### config.mk
export PLATFORM = ihp-sg13g2
export DESIGN_NAME = alu_ctrl_seq
export DESIGN_NICKNAME = d
export VERILOG_FILES = /design/src/rtl/alu_ctrl_pkg.sv /design/src/rtl/alu_ctrl_decode.sv /design/src/rtl/alu_ctrl_seq.sv
export SDC_FILE = /design/constraint.sdc
export NUM_CORES = 1
export LEC_CHECK = 0
export ABC_CLOCK_PERIOD_IN_PS = 1050
export BUFFER_PORTS_ARGS = -buffer_cell sg13g2_buf_1
export CAP_MARGIN = 20
export CORE_AREA = 24 24 87 90
export DETAILED_ROUTE_END_ITERATION = 6
export DIE_AREA = 0 0 111 114
export PLACE_DENSITY = 0.43
export SYNTH_ARGS = -nofsm -noshare
export SYNTH_HDL_FRONTEND = slang
export SYNTH_SLANG_ARGS = --single-unit
### constraint.sdc
create_clock -name clk -period 1.05 [get_ports clk]
set_input_delay 0.21 -clock clk [delete_from_list [all_inputs] [get_ports clk]]
set_output_delay 0.21 -clock clk [all_outputs]
set_load 0.02 [all_outputs]
### src/rtl/alu_ctrl_pkg.sv
// +----------------------------------------------------------------------+
// | alu_ctrl_pkg                                                         |
// | Op codes, aluop/funct7 constants and FSM state type for alu_ctrl_seq |
// | Revision: 1.0                                                        |
// +----------------------------------------------------------------------+
`default_nettype none

package alu_ctrl_pkg;

   localparam logic [4:0] OP_AND     = 5'd0;
   localparam logic [4:0] OP_OR      = 5'd1;
   localparam logic [4:0] OP_XOR     = 5'd2;
   localparam logic [4:0] OP_ADD     = 5'd3;
   localparam logic [4:0] OP_SUB     = 5'd4;
   localparam logic [4:0] OP_SLL     = 5'd5;
   localparam logic [4:0] OP_SRL     = 5'd6;
   localparam logic [4:0] OP_SRA     = 5'd7;
   localparam logic [4:0] OP_SLT     = 5'd8;
   localparam logic [4:0] OP_SLTU    = 5'd9;
   localparam logic [4:0] OP_MUL     = 5'd16;
   localparam logic [4:0] OP_MULH    = 5'd17;
   localparam logic [4:0] OP_MULHSU  = 5'd18;
   localparam logic [4:0] OP_MULHU   = 5'd19;
   localparam logic [4:0] OP_DIV     = 5'd20;
   localparam logic [4:0] OP_DIVU    = 5'd21;
   localparam logic [4:0] OP_REM     = 5'd22;
   localparam logic [4:0] OP_REMU    = 5'd23;
   localparam logic [4:0] OP_ILLEGAL = 5'd31;

   localparam logic [1:0] ALUOP_MEM = 2'b00;
   localparam logic [1:0] ALUOP_BR  = 2'b01;
   localparam logic [1:0] ALUOP_R   = 2'b10;
   localparam logic [1:0] ALUOP_I   = 2'b11;

   localparam logic [6:0] F7_STD  = 7'h00;
   localparam logic [6:0] F7_ALT  = 7'h20;
   localparam logic [6:0] F7_MEXT = 7'h01;

   typedef enum logic [0:0] {
      ST_IDLE = 1'b0,
      ST_WAIT = 1'b1
   } state_t;

   // Base integer op selected by funct3 when funct7 carries no modifier.
   function automatic logic [4:0] std_op(input logic [2:0] f3);
      logic [4:0] op;
      case (f3)
         3'b000:  op = OP_ADD;
         3'b001:  op = OP_SLL;
         3'b010:  op = OP_SLT;
         3'b011:  op = OP_SLTU;
         3'b100:  op = OP_XOR;
         3'b101:  op = OP_SRL;
         3'b110:  op = OP_OR;
         default: op = OP_AND;
      endcase
      return op;
   endfunction

endpackage

`default_nettype wire

### src/rtl/alu_ctrl_decode.sv
// +----------------------------------------------------------------------+
// | alu_ctrl_decode                                                      |
// | Combinational aluop/funct3/funct7 decode; M ops need ALU_CTRL_MEXT_EN|
// | Revision: 1.0                                                        |
// +----------------------------------------------------------------------+
`default_nettype none

module alu_ctrl_decode
   import alu_ctrl_pkg::*;
#(
   parameter int OPW = 5
) (
   input  logic [1:0]     aluop,
   input  logic [2:0]     funct3,
   input  logic [6:0]     funct7,
   output logic [OPW-1:0] code,
   output logic           multicycle,
   output logic           illegal
);

   logic [4:0] w_code;

   always_comb begin
      w_code = OP_ILLEGAL;
      case (aluop)
         ALUOP_MEM: w_code = OP_ADD;
         ALUOP_BR: begin
            case (funct3)
               3'b000, 3'b001: w_code = OP_SUB;
               3'b100, 3'b101: w_code = OP_SLT;
               3'b110, 3'b111: w_code = OP_SLTU;
               default:        w_code = OP_ILLEGAL;
            endcase
         end
         ALUOP_R: begin
            if (funct7 == F7_STD)
               w_code = std_op(funct3);
            else if (funct7 == F7_ALT && funct3 == 3'b000)
               w_code = OP_SUB;
            else if (funct7 == F7_ALT && funct3 == 3'b101)
               w_code = OP_SRA;
`ifdef ALU_CTRL_MEXT_EN
            else if (funct7 == F7_MEXT)
               w_code = {2'b10, funct3};
`endif
            else
               w_code = OP_ILLEGAL;
         end
         default: begin
            // Immediate forms: only the shifts constrain funct7.
            case (funct3)
               3'b000:  w_code = OP_ADD;
               3'b001:  w_code = (funct7 == F7_STD) ? OP_SLL : OP_ILLEGAL;
               3'b101: begin
                  if (funct7 == F7_STD)
                     w_code = OP_SRL;
                  else if (funct7 == F7_ALT)
                     w_code = OP_SRA;
                  else
                     w_code = OP_ILLEGAL;
               end
               default: w_code = std_op(funct3);
            endcase
         end
      endcase
   end

   assign code       = OPW'(w_code);
   assign multicycle = (w_code[4:3] == 2'b10);
   assign illegal    = (w_code == OP_ILLEGAL);

endmodule

`default_nettype wire

### src/rtl/alu_ctrl_seq.sv
// +----------------------------------------------------------------------+
// | alu_ctrl_seq                                                         |
// | Handshaked ALU control register with M-op latency sequencing.        |
// | WAIT FSM/counter exist only when ALU_CTRL_MEXT_EN is defined.        |
// | Revision: 1.0                                                        |
// +----------------------------------------------------------------------+
`default_nettype none

module alu_ctrl_seq
   import alu_ctrl_pkg::*;
#(
   parameter int OPW     = 5,
   parameter int MUL_LAT = 3,
   parameter int DIV_LAT = 33
) (
   input  logic           clk,
   input  logic           rst_n,
   input  logic           in_valid,
   output logic           in_ready,
   input  logic [1:0]     aluop,
   input  logic [2:0]     funct3,
   input  logic [6:0]     funct7,
   input  logic           flush,
   output logic           out_valid,
   input  logic           out_ready,
   output logic [OPW-1:0] alu_ctrl,
   output logic           multicycle,
   output logic           illegal,
   output logic           busy
);

   logic [OPW-1:0] w_dec_code;
   logic           w_dec_mc;
   logic           w_dec_ill;

   logic           r_out_valid;
   logic [OPW-1:0] r_alu_ctrl;
   logic           r_multicycle;
   logic           r_illegal;

   logic           w_busy;
   logic           w_accept;
   logic           w_out_fire;

   alu_ctrl_decode #(
      .OPW(OPW)
   ) u_decode (
      .aluop      (aluop),
      .funct3     (funct3),
      .funct7     (funct7),
      .code       (w_dec_code),
      .multicycle (w_dec_mc),
      .illegal    (w_dec_ill)
   );

   // An M op leaving the register starts WAIT on that same edge, so nothing
   // new may be taken behind it.
   assign in_ready   = !flush && !w_busy &&
                       (!r_out_valid || (out_ready && !r_multicycle));
   assign w_accept   = in_valid && in_ready;
   assign w_out_fire = r_out_valid && out_ready;

   always_ff @(posedge clk or negedge rst_n) begin
      if (!rst_n) begin
         r_out_valid  <= 1'b0;
         r_alu_ctrl   <= '0;
         r_multicycle <= 1'b0;
         r_illegal    <= 1'b0;
      end else if (flush) begin
         r_out_valid  <= 1'b0;
      end else if (w_accept) begin
         r_out_valid  <= 1'b1;
         r_alu_ctrl   <= w_dec_code;
         r_multicycle <= w_dec_mc;
         r_illegal    <= w_dec_ill;
      end else if (w_out_fire) begin
         r_out_valid  <= 1'b0;
      end
   end

`ifdef ALU_CTRL_MEXT_EN
   localparam int MAX_LAT = (MUL_LAT > DIV_LAT) ? MUL_LAT : DIV_LAT;
   localparam int CNTW    = $clog2(MAX_LAT + 1);

   state_t          r_state;
   state_t          w_state_nxt;
   logic [CNTW-1:0] r_cnt;
   logic            w_enter_wait;

   assign w_enter_wait = (r_state == ST_IDLE) && w_out_fire && r_multicycle;

   always_ff @(posedge clk or negedge rst_n) begin
      if (!rst_n)
         r_state <= ST_IDLE;
      else
         r_state <= w_state_nxt;
   end

   always_comb begin
      w_state_nxt = r_state;
      if (flush)
         w_state_nxt = ST_IDLE;
      else begin
         case (r_state)
            ST_IDLE: if (w_enter_wait) w_state_nxt = ST_WAIT;
            ST_WAIT: if (r_cnt == CNTW'(1)) w_state_nxt = ST_IDLE;
         endcase
      end
   end

   always_comb begin
      w_busy = (r_state == ST_WAIT);
   end

   // Bit 2 of an M code separates the divide group (20-23) from multiply.
   always_ff @(posedge clk or negedge rst_n) begin
      if (!rst_n)
         r_cnt <= '0;
      else if (flush)
         r_cnt <= '0;
      else if (w_enter_wait)
         r_cnt <= r_alu_ctrl[2] ? CNTW'(DIV_LAT) : CNTW'(MUL_LAT);
      else if (r_state == ST_WAIT && r_cnt != '0)
         r_cnt <= r_cnt - CNTW'(1);
   end
`else
   logic [31:0] w_unused_lat;

   assign w_unused_lat = MUL_LAT[31:0] ^ DIV_LAT[31:0];
   assign w_busy       = 1'b0;
`endif

   assign out_valid  = r_out_valid;
   assign alu_ctrl   = r_alu_ctrl;
   assign multicycle = r_multicycle;
   assign illegal    = r_illegal;
   assign busy       = w_busy;

endmodule

`default_nettype wire

### Word level (Yosys, flattened, before mapping)

Index checks and enable logic that the tools add are counted.

* eq/ne operators: 12
* multiplexer cells: 14
* bitwise operators: 1
* reduce and logical (&&, ||, !) cells: 18

Operators by type and width (number)
* one-hot mux 5 bit (3 select lines): 3
* two-way mux 5 bit: 6
* one-hot mux 4 bit (7 select lines): 1
* one-hot mux 4 bit (4 select lines): 1
* == test 3 bit (second input constant): 4
* == test 7 x 6 -> 1 bit (second input constant): 1
* zero test 7 bit: 1
* == test 3 x 2 -> 1 bit (second input constant): 2
* logical AND 1 bit: 6
* OR reduction 2 bit: 3
* == test 5 bit (second input constant): 1
* == test 2 bit (second input constant): 2
* == test 3 x 1 -> 1 bit (second input constant): 1
* zero test 1 bit: 3
* zero test 3 bit: 1
* two-way mux 1 bit: 3
* nonzero test 3 bit: 1
* == test 2 x 1 -> 1 bit (second input constant): 1
* zero test 2 bit: 1
* AND reduction 2 bit: 1
* logical OR 1 bit: 1
* NOT 1 bit: 1

* bits in registers: 8
* input bits: 17
* output and inout port bits: 10
* word-level logic and storage cells: 49

### Logic depth before layout (Yosys ltp)

Gate-level depths: netlist (run 1).

* depth in word-level cells: 7
* gate-level depth with buffers: 5
* gate-level depth less buffers: 5

### By module

From an unflattened synthesis (run 1), not the netlist that was laid out.

* cells, all modules: 82
* area total of the unflattened synthesis: 1164.8 um^2

Modules (own cells, without submodules)
* alu_ctrl_seq: instances 1, cells each 28, area each 633.2 um^2, sequential area each 391.9 um^2
* alu_ctrl_decode: instances 1, cells each 54, area each 531.6 um^2, sequential area each 0.0 um^2

### Least setup slack after synthesis (run 1)

OpenSTA, ideal clock, no wires.

* path kind: register to register
* start point: reg r_out_valid (netlist: out_valid)
* end point: reg r_alu_ctrl[0] (netlist: alu_ctrl[0])
* library setup time: 0.128 ns
* data arrival time: 0.905 ns
* data required time: 0.922 ns
* slack: 0.017 ns
* stages on the path, launching flop included: 6
* path buffers: 0
* clock period less this slack: 1.033 ns
* path through: dfrbpq_1 -> nor2b_1 -> nor2_1 -> nand2_1 -> nor3_1 -> a22oi_1

* cells in the longest elaborated chain, start to end: 5

Ends and longest elaborated chain
* from (decl): RTL line alu_ctrl_seq.sv:36 `logic r_out_valid;`
* from (signal assigned): RTL line alu_ctrl_seq.sv:65 `r_out_valid <= 1'b0;`
* from (signal assigned): RTL line alu_ctrl_seq.sv:70 `r_out_valid <= 1'b0;`
* from (signal assigned): RTL line alu_ctrl_seq.sv:72 `r_out_valid <= 1'b1;`
* zero test 1 bit: RTL line alu_ctrl_seq.sv:59 `(!r_out_valid || (out_ready && !r_multicycle));`
* logical OR 1 bit: RTL line alu_ctrl_seq.sv:59
* logical AND 1 bit: RTL line alu_ctrl_seq.sv:58 `assign in_ready = !flush && !w_busy &&`
* named net in_ready: RTL line alu_ctrl_seq.sv:19 `output logic in_ready,`
* logical AND 1 bit: RTL line alu_ctrl_seq.sv:60 `assign w_accept = in_valid && in_ready;`
* AND reduction 2 bit (no source line)
* to (signal assigned): RTL line alu_ctrl_seq.sv:73 `r_alu_ctrl <= w_dec_code;`
* to (decl): RTL line alu_ctrl_seq.sv:37 `logic [OPW-1:0] r_alu_ctrl;`

The timed path passes the listed nets, and every way through them passes these cells.
A chain may end at the register's enable or synchronous reset.

### Final worst setup path (run 1)

* start point: in funct7[2]
* end point: reg r_alu_ctrl[1] (netlist: alu_ctrl[1])

* cells in the longest elaborated chain, start to end: 5
* elaborated cells between the ends (all ways): 9
* classes of those cells: eq/ne (1); mux (6); reduce/logical (2)

Ends and longest elaborated chain
* from (decl): RTL line alu_ctrl_seq.sv:22 `input logic [6:0] funct7,`
* == test 7 x 6 -> 1 bit: RTL line alu_ctrl_decode.sv:38 `else if (funct7 == F7_ALT && funct3 == 3'b000)`
* logical AND 1 bit: RTL line alu_ctrl_decode.sv:38
* two-way mux 5 bit: RTL line alu_ctrl_decode.sv:38
* two-way mux 5 bit: RTL line alu_ctrl_decode.sv:36 `if (funct7 == F7_STD)`
* one-hot mux 5 bit (3 select lines) (*): RTL line alu_ctrl_decode.sv:25 `case (aluop)`

Mark *: on every way between the ends. The rest lies on a longest branch, timed or not.

==> run summary, run 1 <==
=================================================================================
PnR Total Power ....................................................     0.606 mW
Logic gate share of total power ....................................        25.3%
Total number of nets in the final design ...........................          127
Number of antenna repair diodes ....................................            0
Die height .........................................................       114 um
Cell row count .....................................................           16
Count of warnings emitted by yosys .................................            1
Reg power frac .....................................................        57.5%
Final design utilization ...........................................        30.9%
Max capacitance violation total ....................................            0
H-Tree Level Count .................................................            1
Slowest stage delay, CP ............................................      0.23 ns
Number of buffers added by the clock tree synthesis step ...........            3
Number of cells upsized or downsized after cts .....................            0
Detailed-routing wirelength on Metal2 ..............................       959 um
PortBufs ...........................................................           24
Final Cell Area ....................................................     1180 um2
Share of cells above drive strength 1 ..............................        9.26%
Top cells by area in the synthesized netlist ....................... dfrbpq_1 (33%), a22oi_1 (7.3%), nor2_1 (5.7%)
Maximum fanout along the worst path ................................            5
PD cells ...........................................................   516 nW/um2
Largest net degree at the start of global routing ..................            8
Cell with the largest stage delay on the worst path ................        or4_1
Final setup skew ...................................................   0.00187 ns
Data arrival time of the worst path ................................      0.99 ns
Horizontal die dimension ...........................................       111 um
Vias in the first global route .....................................          618
Worst min-delay path category ...................................... primary input to register
Detailed Route Iter0 Violations ....................................           24
Clock Root Buffer ..................................................        buf_2
# IOs ..............................................................           27
Final setup violation count ........................................            0
Die Area ...........................................................   12,700 um2
Achievable frequency ...............................................     1.02 GHz
Initial core utilization ...........................................        23.4%
Clock tree from TritonCTS ..........................................         done
Final Hold Fails ...................................................            0
Number of different library cells in the post-synthesis netlist ....           24
Pre-Repair DR Iteration Count ......................................            4
Growth of design area from synthesis to finish .....................        32.2%
Leakage ............................................................       164 nW
Seq/Total Area, Yosys ..............................................        33.1%
Power Internal .....................................................     0.454 mW
Required time worst endpoint .......................................      1.06 ns
Worst-Skew Late Latency ............................................      0.14 ns
Cell Area, Synth ...................................................      889 um2
Antenna viol nets, final ...........................................            0
Startpoint of the tightest hold check path .........................        flush
Post CTS Setup Buffer Count ........................................            0
Switching share of power ...........................................        25.1%
DR vias ............................................................          596
Metal3 WL post-DR ..................................................      1360 um
Number of pins with negative max-slew slack in the final report ....            0
Cell Area, Placed ..................................................     1150 um2
Number of synthesized register bits ................................            6
Tapcell count ......................................................            0
First-pass GRT wire length .........................................      3690 um
Sum of buffers and inverters on the critical path ..................            1
Per-cell via count in the routed design ............................         5.52
Gr usage total .....................................................        2.69%
Max VDD drop .......................................................     0.843 mV
Pin slew with the least headroom to its limit ......................     0.222 ns
Critical path endpoint category ....................................     register
Metal4 WL ..........................................................        74 um
Library cell occupying the most area in the post-synthesis netlist .     dfrbpq_1
Minimum period implied by the final worst setup slack ..............     0.976 ns
Residual DRC .......................................................            0
Number of buffers on the longest clock path ........................            2
Antenna violations before repair ...................................            0
Unrepaired setup endpoints after global routing ....................        false
P_sw ...............................................................     0.152 mW
Clk network pwr share ..............................................        17.2%
Outcome ............................................................ complete, no violations
Largest delay share family, worst path ............................. simple AND/OR/NAND/NOR gates
Quantity of hold-fixing buffers added after cts ....................            0
Max-fanout violation count .........................................            0
Beginning of the worst register-to-register path ...................    out_valid
Category of the most critical setup path ........................... primary input to register
Crit path from .....................................................    funct7[2]
Floorplan core area ................................................     3800 um2
Count of mapped cells out of synthesis .............................           69
Nature of the critical path startpoint ............................. primary input
Placer's final routability congestion estimate .....................        0.539
Post-Synthesis Mean Instance Area ..................................     12.9 um2
Detailed-placement wirelength estimate .............................      2140 um
Critical path cell sequence ........................................ buf_1 -> or4_1 -> nor4_2 -> or2_1 -> nand3_1 -> a22oi_1
Proportion of netlist area held by the largest area contributor ....        33.1%
Routed len/inst ....................................................      22.2 um
TritonCTS Sinks ....................................................            6
Clock-pin transition on the worst setup and hold timing paths ......      0.04 ns
Remaining global-route overflow ....................................            0
Detailed Route WL ..................................................      2390 um
Tightest slew margin relative to the limit .........................        91.1%
Fraction of the cycle the final worst path needs ...................        93.0%
=================================================================================
final timing paths:
check / slack [ns] / endpoint / cells after the start
setup / recovery: 0.07 / alu_ctrl[1] / 6
hold / removal: 0.19 / out_valid / 2
setup reg to reg: 0.17 / alu_ctrl[1] / 5
hold reg to reg: 0.30 / alu_ctrl[2] / 2
max in group asynchronous: 0.67 / alu_ctrl[4] / 1
min in group asynchronous: 0.36 / alu_ctrl[2] / 1
synth_stat cells, drive strengths merged:
cell type  number
a21oi           1
nor3            4
a22oi           6
inv             9
nand2b          1
nor2b           6
nor2            7
dfrbpq          6
o21ai           5
or4             1
nand4           1
nand2           4
a221oi          3
buf             4
nand3           4
or2             2
tielo           1
xnor2           1
nor4            2
xor2            1
stage by stage:
stage | std cells | setup slack (ns) | TNS, ns | hold WS [ns]
after floorplan | 70 | 0.0169 | 0 | 0.266
after global placement | 105 | -0.0612 | -0.235 | 0.281
after detailed placement | 105 | -0.0802 | -0.291 | 0.285
after CTS | 108 | 0.0681 | 0 | 0.193
after global routing | 108 | 0.00601 | 0 | 0.197
final | 108 | 0.0740 | 0 | 0.194
worst register-to-register path, stage delays in order, from the launching register on:
cell	delay, ns
dfrbpq_1	0.18
nor2b_1	0.08
nor2_1	0.08
nand2_1	0.16
buf_1	0.15
a22oi_1	0.10
layout by cell type (no fill, tap or decap), types with 4 or more instances in the layout:
| cell type | n |
|---|---|
| nand3_1 | 4 |
| dfrbpq_1 | 6 |
| nand2_1 | 4 |
| o21ai_1 | 5 |
| buf_2 | 6 |
| nor2_1 | 7 |
| nor2b_1 | 5 |
| buf_1 | 36 |
| a22oi_1 | 6 |
| inv_1 | 9 |
state kept, by name, indices dropped and copies added, names as in the netlist:
signal	cells
alu_ctrl	5
out_valid	1
metal layers:
layer   share of wire (%)  vias to the layer above  track usage, %
Metal1                  -                      319               -
Metal2                 40                      268            5.63
Metal3                 57                        9            5.14
Metal4                3.1                        0               0
Metal5                  0                        -               0
cells by family after synthesis:
group | after synthesis | synth area share (%)
flops | 6 | 33.1
buf+inv | 13 | 9.59
compound gates | 15 | 18.3
simple gates | 32 | 34.9
xor+xnor | 2 | 3.27
other cells | 1 | 0.817
power by group through the flow:
stage / Sequential (mW) / Combinational (mW) / Clock [mW]
after floorplan: 0.369 / 0.0681 / 0
after global placement: 0.351 / 0.156 / 0
after detailed placement: 0.353 / 0.155 / 0
after CTS: 0.350 / 0.155 / 0.106
after global routing: 0.352 / 0.172 / 0.117
final: 0.349 / 0.153 / 0.104
layout make-up:
cell class | count | area (um2)
Fill cell | 277 | 2630
Inverter | 9 | 49.0
Clock buffer | 3 | 27.2
Multi-Input combinational cell | 49 | 503
Timing Repair Buffer | 39 | 288
Tie cell | 2 | 14.5
Sequential cell | 6 | 294
(Power assumes the default switching activity.)
==> inputs of run 2 (changes only) <==
--- a/config.mk
+++ b/config.mk
@@ -9,6 +9,7 @@
 export BUFFER_PORTS_ARGS = -buffer_cell sg13g2_buf_1
 export CAP_MARGIN = 20
 export CORE_AREA = 24 24 87 90
+export CTS_BUF_LIST = sg13g2_buf_16
 export DETAILED_ROUTE_END_ITERATION = 6
 export DIE_AREA = 0 0 111 114
 export PLACE_DENSITY = 0.43
==> run 2 against run 1 <==
- maximum frequency shrank 2.7%
- clock power grew to 4.9 times the previous value
- final cell count unchanged
- core utilization is 2.9 points higher
- combinational power about the same
- global-route usage barely moved
- sequential cell count unchanged
- design area up 9.3%
- first-iteration DRC count rose by 13%
- clock skew down 0.0016 ns
- register-to-register slack about the same
- count of clock-buffer cells in the layout unchanged
- critical path type unchanged
- critical endpoint unchanged
==> run summary, run 2 (same netlist as run 1, synthesis figures left out) <==
=====================================================================================
Highest-count cells in the layout ignoring fill and taps ............... buf_1 (36), inv_1 (9), nor2_1 (7)
Largest register FFs ...................................................            5
Die Area ...............................................................   12,700 um2
Busiest layer in global routing ........................................       Metal2
Reg power frac .........................................................        34.7%
Worst min-delay path category .......................................... primary input to register
DR vias ................................................................          604
Horizontal die dimension ...............................................       111 um
Total number of nets in the final design ...............................          127
Final setup skew .......................................................  0.000314 ns
Required time worst endpoint ...........................................      1.04 ns
Max capacitance violation total ........................................            0
PortBufs ...............................................................           24
Placer's final routability congestion estimate .........................        0.539
Floorplan core area ....................................................     3800 um2
Final Hold Fails .......................................................            0
Clk network pwr share ..................................................        50.1%
Power Internal .........................................................     0.813 mW
Data arrival time of the worst path ....................................      0.99 ns
Number of pins with negative max-slew slack in the final report ........            0
Clock tree from TritonCTS ..............................................         done
Fraction of the cycle the final worst path needs .......................        95.5%
Maximum fanout along the worst path ....................................            5
Tightest slew margin relative to the limit .............................        91.1%
Hold_ws ................................................................     0.224 ns
Gr usage total .........................................................        2.70%
# IOs ..................................................................           27
Clock-pin transition on the worst setup and hold timing paths ..........      0.02 ns
Initial core utilization ...............................................        23.4%
Final setup violation count ............................................            0
P_sw ...................................................................     0.195 mW
Number of buffers on the longest clock path ............................            2
Number of cells upsized or downsized after cts .........................            0
First-pass GRT wire length .............................................      3710 um
Antenna viol nets, final ...............................................            0
Logic gate share of total power ........................................        15.2%
Leakage ................................................................       160 nW
Quantity of hold-fixing buffers added after cts ........................            0
Number of antenna repair diodes ........................................            0
Residual DRC ...........................................................            0
Achievable frequency ...................................................    0.997 GHz
Category of the most critical setup path ............................... primary input to register
Most frequent standard cell in the layout excluding fill and tap cells .        buf_1
Minimum period implied by the final worst setup slack ..................      1.00 ns
Die height .............................................................       114 um
Per-cell via count in the routed design ................................         5.59
Remaining global-route overflow ........................................            0
Outcome ................................................................ complete, no violations
Pin slew with the least headroom to its limit ..........................     0.222 ns
Nature of the critical path startpoint ................................. primary input
GR Metal2 Demand/Resource ..............................................        5.82%
Max VDD drop ...........................................................      1.76 mV
Pre-Repair DR Iteration Count ..........................................            4
Largest net degree at the start of global routing ......................            8
Detailed Route WL ......................................................      2400 um
TritonCTS Sinks ........................................................            6
Vias in the first global route .........................................          616
Total negative slack ...................................................         0 ns
Routed len/inst ........................................................      22.2 um
Worst-Skew Late Latency ................................................      0.12 ns
Unrepaired setup endpoints after global routing ........................         true
Global Route Metal3 Usage ..............................................        5.06%
Switching share of power ...............................................        19.3%
Tapcell count ..........................................................            0
Growth of design area from synthesis to finish .........................        44.5%
Number of buffers added by the clock tree synthesis step ...............            3
Clock Root Buffer ......................................................       buf_16
Metal4 Use GR ..........................................................           0%
PD cells ...............................................................   785 nW/um2
Fill count .............................................................          270
Post CTS Setup Buffer Count ............................................            0
Critical path endpoint category ........................................     register
Antenna violations before repair .......................................            0
Detailed-placement wirelength estimate .................................      2140 um
Share of cells above drive strength 1 ..................................        9.26%
H-Tree Level Count .....................................................            1
Max-fanout violation count .............................................            0
Detailed Route Iter0 Violations ........................................           27
Cell row count .........................................................           16
=====================================================================================
run 2: worst max-delay path: stages:
cell	delay, ns
buf_1	0.05
or4_1	0.23
nor4_2	0.20
or2_1	0.13
nand3_1	0.08
a22oi_1	0.09
run 2: routing by layer:
metal	up-vias	wire length [um]
Metal4	0	74
Metal2	276	970
Metal3	9	1360
Metal5	-	0
Metal1	319	-
run 2: metrics by stage:
stage / power [mW] / setup WS (ns) / std cells / util, % / cell area, um2
final: 1.01 / 0.0468 / 108 / 33.8 / 1280
after global routing: 1.05 / -0.0327 / 108 / 33.8 / 1280
after floorplan: 0.438 / 0.0169 / 70 / - / 896
after detailed placement: 0.508 / -0.0802 / 105 / 30.2 / 1150
after global placement: 0.507 / -0.0612 / 105 / 30.2 / 1150
after CTS: 1.02 / 0.0411 / 108 / 33.8 / 1280
run 2: power by group through the flow:
stage	Combinational [mW]	Clock [mW]	Sequential [mW]
6_report	0.153	0.505	0.350
4_1_cts	0.155	0.509	0.352
3_5_place_dp	0.155	0	0.353
5_1_grt	0.172	0.523	0.353
2_1_floorplan	0.0681	0	0.369
3_3_place_gp	0.156	0	0.351
run 2: cell type report:
cell class	instances	area, um2	share of cell area (%)
Sequential cell	6	294	22.9
Multi-Input combinational cell	49	503	39.1
Tie cell	2	14.5	1.13
Inverter	9	49.0	3.81
Clock buffer	3	136	10.6
Timing Repair Buffer	39	288	22.5
run 2: path summary, 6_finish.rpt:
path                                  start          end  slack (ns)  depth (start not counted)
worst min register to register  alu_ctrl[2]  alu_ctrl[2]        0.29                          2
max in group asynchronous             rst_n  alu_ctrl[4]        0.64                          1
worst max register to register    out_valid  alu_ctrl[1]        0.18                          5
worst max-delay path              funct7[2]  alu_ctrl[1]        0.05                          6
worst min-delay path                  flush    out_valid        0.22                          2
min in group asynchronous             rst_n  alu_ctrl[2]        0.39                          1
==> inputs of run 3 (changes only) <==
--- a/config.mk
+++ b/config.mk
@@ -5,6 +5,7 @@
 export SDC_FILE = /design/constraint.sdc
 export NUM_CORES = 1
 export LEC_CHECK = 0
+export ABC_AREA = 1
 export ABC_CLOCK_PERIOD_IN_PS = 1050
 export BUFFER_PORTS_ARGS = -buffer_cell sg13g2_buf_1
 export CAP_MARGIN = 20
@@ -12,7 +13,7 @@
 export CTS_BUF_LIST = sg13g2_buf_16
 export DETAILED_ROUTE_END_ITERATION = 6
 export DIE_AREA = 0 0 111 114
-export PLACE_DENSITY = 0.43
+export PLACE_DENSITY = 0.45
 export SYNTH_ARGS = -nofsm -noshare
 export SYNTH_HDL_FRONTEND = slang
 export SYNTH_SLANG_ARGS = --single-unit
==> run 3 against run 2 <==
- critical path type unchanged
- area after synthesis is 6.1% higher
- count of clock-buffer cells in the layout stayed put
- via count is 8.1% lower
- highest routed layer is now Metal3
- maximum frequency is 9.0% higher
- final cell count is 2.8% higher
- worst setup slack better by 0.083 ns
==> run summary, run 3 <==
=====================================================================================
Outcome ................................................................ complete, no violations
Flop2flop setup slack ..................................................      0.21 ns
First-pass GRT wire length .............................................      3460 um
# IOs ..................................................................           27
Cell Area, Synth .......................................................      943 um2
Slowest stage delay, CP ................................................      0.12 ns
Number of pins with negative max-slew slack in the final report ........            0
Post CTS Setup Buffer Count ............................................            0
Depth of the most critical reg-to-reg path .............................            7
Data arrival time of the worst path ....................................      0.92 ns
Most frequent standard cell in the layout excluding fill and tap cells .        buf_1
Final setup skew .......................................................  0.000112 ns
Number of standard cells in the layout, taps in and fillers out ........          111
Gr usage total .........................................................        2.47%
Destination of the worst register-to-register timing path ..............  alu_ctrl[1]
Worst min-delay path category .......................................... primary input to register
Initial core utilization ...............................................        24.8%
Number of antenna repair diodes ........................................            0
Antenna viol nets, final ...............................................            0
Hold_ws ................................................................     0.248 ns
Quantity of hold-fixing buffers added after cts ........................            0
Clock Root Buffer ......................................................       buf_16
Detailed Route WL ......................................................      2120 um
Count of mapped cells out of synthesis .................................           84
PnR Total Power ........................................................      1.00 mW
Worst hold path stage count ............................................            2
Proportion of netlist area held by the largest area contributor ........        31.2%
Antenna violations before repair .......................................            0
Routed len/inst ........................................................      19.1 um
Placer's final routability congestion estimate .........................        0.523
Minimum period implied by the final worst setup slack ..................     0.920 ns
Post-Synthesis Mean Instance Area ......................................     11.2 um2
Critical path cell sequence ............................................ buf_1 -> inv_4 -> nand2_1 -> nor2_1 -> nand2_2 -> a22oi_1 -> nand3_1 -> nand2_1 -> nand2_1
Worst-Skew Late Latency ................................................      0.12 ns
Max-fanout violation count .............................................            0
Nature of the critical path startpoint ................................. primary input
DR vias ................................................................          555
Number of different library cells in the post-synthesis netlist ........           18
Top cells by area in the synthesized netlist ........................... dfrbpq_1 (31%), nand2_1 (12%), nor2_1 (8.5%)
List of most frequent post-synthesis cells ............................. nand2_1 (16), inv_1 (13), nor2_1 (11)
Tapcell count ..........................................................            0
PortBufs ...............................................................           24
Number of synthesized register bits ....................................            6
Pin slew with the least headroom to its limit ..........................     0.178 ns
Tightest slew margin relative to the limit .............................        92.9%
Cell with the largest stage delay on the worst path ....................      a22oi_1
PD cells ...............................................................   801 nW/um2
Achievable frequency ...................................................     1.09 GHz
Number of buffers added by the clock tree synthesis step ...............            3
Vias in the first global route .........................................          618
Final setup violation count ............................................            0
Most frequently used cell type in the post-synthesis netlist ...........      nand2_1
Library cell occupying the most area in the post-synthesis netlist .....     dfrbpq_1
Fill count .............................................................          272
Die Area ...............................................................   12,700 um2
Clock-pin transition on the worst setup and hold timing paths ..........      0.02 ns
Most numerous cell on the critical path ................................      nand2_1
Cell Area, Placed ......................................................     1120 um2
Final Hold Fails .......................................................            0
Pre-Repair DR Iteration Count ..........................................            2
Crit path from .........................................................    funct3[2]
Number of cells upsized or downsized after cts .........................            0
Max VDD drop ...........................................................     0.885 mV
Category of the most critical setup path ............................... primary input to register
Max capacitance violation total ........................................            0
Fraction of the cycle the final worst path needs .......................        87.7%
Count of placed standard cells including taps ..........................          108
Unrepaired setup endpoints after global routing ........................        false
Most used flip-flop cell after synthesis ...............................     dfrbpq_1
Leakage ................................................................       163 nW
Residual DRC ...........................................................            0
Critical path endpoint category ........................................     register
Total number of nets in the final design ...............................          130
End point of the critical path .........................................  alu_ctrl[0]
Area of the multi-input gates ..........................................      528 um2
Seq/Total Area, Yosys ..................................................        31.2%
Growth of design area from synthesis to finish .........................        32.9%
TritonCTS Sinks ........................................................            6
Required time worst endpoint ...........................................      1.05 ns
Highest-count cells in the layout ignoring fill and taps ............... buf_1 (26), nand2_1 (16), inv_1 (13)
Number of buffers on the longest clock path ............................            2
Final Cell Area ........................................................     1250 um2
Count of warnings emitted by yosys .....................................            1
Maximum fanout along the worst path ....................................            4
Horizontal die dimension ...............................................       111 um
Storage element area ...................................................      294 um2
Per-cell via count in the routed design ................................         5.00
Beginning of the worst register-to-register path .......................    out_valid
Remaining global-route overflow ........................................            0
Clock tree from TritonCTS ..............................................         done
Detailed-placement wirelength estimate .................................      1940 um
Largest register FFs ...................................................            5
Largest net degree at the start of global routing ......................            7
Die height .............................................................       114 um
Detailed Route Iter0 Violations ........................................           26
Share of cells above drive strength 1 ..................................        15.3%
Cell row count .........................................................           16
H-Tree Level Count .....................................................            1
Floorplan core area ....................................................     3800 um2
=====================================================================================
[run 3: cell count changes in the layout (fill, tap and decap cells not counted), moves of 6 or more]
cell / change
nor2_2: +6
buf_1: -10
nand2_1: +12
a21oi_1: +6
[run 3: power breakdown]
part	internal (mW)	switching [mW]
clock	0.414	0.0908
sequential	0.346	0.00979
combinational	0.0508	0.0926
total	0.811	0.193
[run 3: final cells by class]
cell class / count / share of cell area [%]
Clock buffer: 3 / 10.9
Inverter: 15 / 7.38
Multi-Input combinational cell: 59 / 42.1
Sequential cell: 6 / 23.4
Tie cell: 2 / 1.16
Timing Repair Buffer: 26 / 15.1
[run 3: worst min path at each step]
stage	slack [ns]	startpoint	to
3_3_place_gp	0.28	alu_ctrl[2]	alu_ctrl[2]
3_5_place_dp	0.28	alu_ctrl[2]	alu_ctrl[2]
2_1_floorplan	0.26	flush	out_valid
5_1_grt	0.26	flush	out_valid
6_report	0.25	flush	out_valid
4_1_cts	0.25	flush	out_valid
[run 3: per-stage QoR]
stage	setup TNS, ns	util [%]	setup slack [ns]
after CTS	0	33.0	0.129
after floorplan	0	-	0.235
after detailed placement	0	29.4	0.00723
after global routing	0	33.0	0.0471
after global placement	-0.0173	29.4	-0.0173
final	0	33.0	0.130
[run 3: logic make-up after synthesis]
| logic type | Yosys count | synth area share, % |
|---|---|---|
| flip-flops | 6 | 31.2 |
| AND/OR/NAND/NOR | 48 | 44.4 |
| buffers and inverters | 18 | 12.1 |
| other | 1 | 0.769 |
| XOR/XNOR | 1 | 1.54 |
| AO/OA/AOI/OAI | 10 | 9.99 |
[run 3: worst max-delay path, delay by kind of cell]
kind	cells	cell delay [ns]
buffers and inverters	2	0.16
AND/OR/NAND/NOR	6	0.43
AO/OA/AOI/OAI	1	0.12
[run 3: routing by layer]
layer	wire length, um	share of wire [%]	track usage (%)	vias to the layer above
Metal4	0	0	0	0
Metal1	-	-	-	312
Metal5	0	0	0	-
Metal3	1220	58	4.66	0
Metal2	898	42	5.28	243
